### config.mk
export PLATFORM = asap7
export DESIGN_NAME = serial_add_accum
export DESIGN_NICKNAME = d
export VERILOG_FILES = /design/src/rtl/serial_add_accum.sv
export SDC_FILE = /design/constraint.sdc
export NUM_CORES = 1
export LEC_CHECK = 0
export ABC_AREA = 1
export BUFFER_PORTS_ARGS = -buffer_cell BUFx3_ASAP7_75t_R
export CAP_MARGIN = 10
export CORE_UTILIZATION = 50
export CORNER = BC
export DETAILED_ROUTE_END_ITERATION = 10
export PLACE_DENSITY = 0.83
export SLEW_MARGIN = 25
export SYNTH_ARGS = -nofsm -noshare
export SYNTH_HDL_FRONTEND = slang
export SYNTH_SLANG_ARGS = --single-unit
### constraint.sdc
# times in ps, capacitances in fF
create_clock -name clk -period 280 [get_ports clk]
set_input_delay 42 -clock clk [delete_from_list [all_inputs] [get_ports clk]]
set_output_delay 42 -clock clk [all_outputs]
set_load 5 [all_outputs]
### src/rtl/serial_add_accum.sv
// serial_add_accum: bit-serial adder/subtractor, LSB-first through one full-adder
// cell and a carry flop. Result, carry-out and signed overflow are held until the
// next completion.
// Optional feature macro: SERIAL_ADD_ACCUM_EN (acc=1 loads operand A from sum).
module serial_add_accum #(
   parameter int unsigned WIDTH = 8
) (
   input  logic             clk,
   input  logic             rst_n,
   input  logic             start,
   input  logic [WIDTH-1:0] a,
   input  logic [WIDTH-1:0] b,
   input  logic             sub,
   input  logic             acc,
   output logic             busy,
   output logic             done,
   output logic [WIDTH-1:0] sum,
   output logic             carry_out,
   output logic             overflow
);

   localparam int unsigned CNT_W = (WIDTH > 1) ? $clog2(WIDTH) : 1;

   typedef enum logic [1:0] {
      IDLE = 2'd0,
      RUN  = 2'd1,
      DONE = 2'd2
   } state_t;

   state_t           state_q, state_d;
   logic [WIDTH-1:0] opa_q, opa_d;
   logic [WIDTH-1:0] opb_q, opb_d;
   logic [WIDTH-1:0] res_q, res_d;
   logic [CNT_W-1:0] cnt_q, cnt_d;
   logic             c_q, c_d;
   logic [WIDTH-1:0] sum_q, sum_d;
   logic             carry_q, carry_d;
   logic             ovf_q, ovf_d;
   logic             busy_q, busy_d;
   logic             done_q, done_d;

   logic [WIDTH-1:0] opa_load_c;
   logic             bit_s_c;
   logic             bit_c_c;

`ifdef SERIAL_ADD_ACCUM_EN
   // Operand A source: running accumulator or port a
   assign opa_load_c = acc ? sum_q : a;
`else
   logic unused_acc;
   assign opa_load_c = a;
   assign unused_acc = acc;
`endif

   // Single full-adder cell on the current LSBs and the carry flop
   assign bit_s_c = opa_q[0] ^ opb_q[0] ^ c_q;
   assign bit_c_c = (opa_q[0] & opb_q[0]) | (opa_q[0] & c_q) | (opb_q[0] & c_q);

   // Next-state and datapath update
   always_comb begin
      state_d = state_q;
      opa_d   = opa_q;
      opb_d   = opb_q;
      res_d   = res_q;
      cnt_d   = cnt_q;
      c_d     = c_q;
      sum_d   = sum_q;
      carry_d = carry_q;
      ovf_d   = ovf_q;
      busy_d  = busy_q;
      done_d  = 1'b0;

      case (state_q)
         IDLE, DONE: begin
            state_d = IDLE;
            busy_d  = 1'b0;
            if (start) begin
               state_d = RUN;
               busy_d  = 1'b1;
               opa_d   = opa_load_c;
               opb_d   = sub ? ~b : b;
               c_d     = sub;
               cnt_d   = '0;
            end
         end
         RUN: begin
            opa_d = {1'b0, opa_q[WIDTH-1:1]};
            opb_d = {1'b0, opb_q[WIDTH-1:1]};
            res_d = {bit_s_c, res_q[WIDTH-1:1]};
            c_d   = bit_c_c;
            cnt_d = cnt_q + CNT_W'(1);
            if (cnt_q == CNT_W'(WIDTH - 1)) begin
               state_d = DONE;
               busy_d  = 1'b0;
               done_d  = 1'b1;
               sum_d   = {bit_s_c, res_q[WIDTH-1:1]};
               carry_d = bit_c_c;
               // c_q here is the carry into the MSB
               ovf_d   = c_q ^ bit_c_c;
            end
         end
         default: begin
            state_d = IDLE;
            busy_d  = 1'b0;
         end
      endcase
   end

   // State and datapath registers with synchronous active-low reset
   always_ff @(posedge clk) begin
      if (!rst_n) begin
         state_q <= IDLE;
         opa_q   <= '0;
         opb_q   <= '0;
         res_q   <= '0;
         cnt_q   <= '0;
         c_q     <= 1'b0;
         sum_q   <= '0;
         carry_q <= 1'b0;
         ovf_q   <= 1'b0;
         busy_q  <= 1'b0;
         done_q  <= 1'b0;
      end else begin
         state_q <= state_d;
         opa_q   <= opa_d;
         opb_q   <= opb_d;
         res_q   <= res_d;
         cnt_q   <= cnt_d;
         c_q     <= c_d;
         sum_q   <= sum_d;
         carry_q <= carry_d;
         ovf_q   <= ovf_d;
         busy_q  <= busy_d;
         done_q  <= done_d;
      end
   end

   assign busy      = busy_q;
   assign done      = done_q;
   assign sum       = sum_q;
   assign carry_out = carry_q;
   assign overflow  = ovf_q;

endmodule
==> impl_metrics.py <==
metrics = {
    "status": {
        "outcome": "complete, no violations",
    },
    "power": {
        "irDropWorstVdd_mv": 3.68,
        "p_leak_nw": 20.1,
        "p_per_area_nw_per_um2": 12200,
    },
    "setup_path": {
        "cp-startpoint": "busy$_SDFFE_PN0P_",
        "crit_top_cell": "AOI21x1",
        "critPathLaunchType": "flip-flop",
        "worstPathMaxFanout": 20,
        "reg2reg_depth": 4,
        "r2r-end": "opb_q[3]$_SDFFE_PN0P_",
        "slowest_stage": "DFFHQNx1",
        "critPathKind": "flip-flop to flip-flop",
        "critPathCaptureType": "flip-flop",
        "required_ps": 305,
        "r2r_slack_ps": 107,
        "r2r_start": "busy$_SDFFE_PN0P_",
        "crit_end": "opb_q[3]$_SDFFE_PN0P_",
        "arrival_ps": 198,
        "crit_chain": "AND2x4 -> NOR2x2 -> AOI21x1 -> AOI21x1",
        "critPathMaxStageDelay_ps": 54,
    },
    "clocking": {
        "cts_buffer_depth": 2,
        "clk_pin_slew_worst_paths_ps": 24,
        "cts_resized": 0,
        "holdBufCountCts": 0,
        "tritoncts": "done",
        "cts-root-buf": "BUFx2",
        "cts.sinks": 40,
        "htree_levels": 2,
        "numCtsBuffers": 5,
        "clk_latency_ps": 38,
        "postCtsSetupBuffers": 0,
    },
    "synth": {
        "syn_inst": 228,
        "synth_top_cell_by_area": "DFFHQNx1",
        "syn_area_um2": 30.5,
        "synth_cell_type_count": 22,
        "synth_top_area_share_pct": 38.3,
        "seq_area_frac_synth_pct": 38.3,
        "synth.avg_cell_area_um2": 0.134,
        "ys_ff_latch": 40,
        "syn_nets": 250,
        "synthTopCellsByArea": "DFFHQNx1, AOI21x1, NAND2x1",
        "yosys_warnings": 1,
    },
    "cells_and_area": {
        "layout_commonest_cell": "AOI21x1",
        "mostFrequentLayoutCells": "AOI21x1, INVx1, DFFHQNx1",
        "layout-drive-gt1-share_pct": 22.5,
        "fillers": 309,
        "fin_nets": 277,
        "antenna-diode-count": 0,
        "syn2layout_area_growth_pct": 11.3,
    },
    "routing": {
        "dr.pass1.iters": 3,
        "viasPerCell": 5.74,
        "vias": 1773,
        "final_antenna_net_count": 0,
        "wire_per_inst_um": 1.30,
        "drc": 0,
        "m3_wirelength_um": 199,
        "routed_wl_um": 402,
        "drt-m2-wl_um": 164,
        "dr.first_iter.drc_count": 17,
        "dr_wl_m4_um": 23,
        "top_layer_used": "M5",
    },
    "place": {
        "dp_hpwl_um": 294,
        "pre_cts_ws_ps": 105,
        "gp_congestion": 0.492,
        "io_buffers": 31,
    },
    "floorplanning": {
        "io_pins": 33,
        "core_um2": 58.8,
        "rows": 28,
        "start_util_pct": 51.8,
        "fp.dieH_um": 9.81,
        "die_area_um2": 96.2,
        "fp.dieW_um": 9.81,
    },
    "timing": {
        "fin_setup_tns_ps": 0,
        "fin_skew_ps": 3.10,
        "min_period_ps": 173,
        "setup_viol": 0,
        "worst_pin_slew_ps": 115,
        "relSlewSlack_pct": 64.0,
        "fin_crit_sh_pct": 61.6,
        "rsz0062_at_grt": "false",
        "max_freq_ghz": 5.80,
        "setup_ws_ps": 107,
        "slew_viol_final": 0,
        "hold_viol": 0,
    },
    "global_routing": {
        "grt_pass1_vias": 1789,
        "grt_pass1_wl_um": 718,
        "grt.overflow.total": 0,
        "grt_max_degree": 30,
        "grt_usage_pct": 5.68,
    },
    "min_path": {
        "min_path_type": "input pin to flip-flop",
    },
    "flow_run": {
        "max-cap-violations": 0,
    },
}
==> layer usage <==
metal,up-vias,GRT usage (%)
M7,-,0
M4,21,2.51
M1,768,-
M5,0,1.97
M2,923,11.5
M6,0,0
M3,61,11.7
==> cell families after synthesis <==
kind of cell               after synthesis  synth area share [%]
DFF                                     40                  38.3
and+or+nand+nor                         47                  17.1
buffers and inverters                   57                  11.2
xor gates and xnor gates                 9                  4.74
adders and majority gates                1                 0.670
AOI/OAI and AO/OA                       74                  28.0
==> critical path: cells and delay by family, from the launching register on <==
family             cells  cell delay [ps]
and+or+nand+nor        2               76
AOI/OAI and AO/OA      2               25
DFF                    1               54
==> synthesized netlist by cell type <==
library cell,count
AOI21x1,43
INVx1,41
DFFHQNx1,40
NAND2x1,22
OAI21x1,11
AO21x1,10
NAND3x1,10
NOR2x1,9
XOR2x2,9
AOI22x1,8
BUFx2,4
BUFx4f,4
BUFx6f,4
INVx2,2
NAND2x2,2
NOR2x2,2
OA21x2,2
AND2x4,1
BUFx3,1
FAx1,1
INVx3,1
NOR3x1,1
==> registers in the layout, summed over array words and instances (netlist names) <==
| register | cells |
|---|---|
| opa_q | 8 |
| opb_q | 8 |
| sum | 8 |
| res_q | 7 |
| cnt_q | 3 |
| busy | 1 |
| c_q | 1 |
| carry_out | 1 |
| done | 1 |
| overflow | 1 |
| state_q | 1 |
==> through the flow <==
step           hold slack, ps  instance area [um2]  utilization [%]  power (mW)  cells
6_report                 14.6                 33.9             57.7       0.414    309
5_1_grt                  12.5                 33.9             57.7       0.427    309
4_1_cts                  14.2                 33.9             57.7       0.417    309
3_5_place_dp             38.6                 33.6             57.1       0.336    304
3_3_place_gp             37.9                 33.6             57.1       0.335    304
2_1_floorplan            37.0                 30.5                -       0.328    228
==> layout make-up <==
type | instances | area, um2 | area share [%]
multi-input combinational | 131 | 15.4 | 45.4
sequential | 40 | 11.7 | 34.4
timing repair buffer | 33 | 2.89 | 8.51
inverter | 44 | 1.98 | 5.84
tap | 56 | 1.63 | 4.81
clock buffer | 5 | 0.365 | 1.07
==> power by group <==
| group | internal [mW] | switching (mW) |
|---|---|---|
| Clock | 0.0244 | 0.0626 |
| Sequential | 0.229 | 0.00866 |
| Combinational | 0.0344 | 0.0545 |
==> worst min path at each step <==
stage	cells after the start	startpoint	endpoint	slack, ps
after floorplan	1	res_q[2]$_SDFFE_PN0P_	res_q[1]$_SDFFE_PN0P_	37
after global placement	1	res_q[5]$_SDFFE_PN0P_	res_q[4]$_SDFFE_PN0P_	38
after detailed placement	1	res_q[5]$_SDFFE_PN0P_	res_q[4]$_SDFFE_PN0P_	39
after CTS	3	a[1]	opa_q[1]$_SDFFE_PN0P_	14
after global routing	3	a[1]	opa_q[1]$_SDFFE_PN0P_	13
final	3	a[2]	opa_q[2]$_SDFFE_PN0P_	15
(Power assumes the default switching activity.)
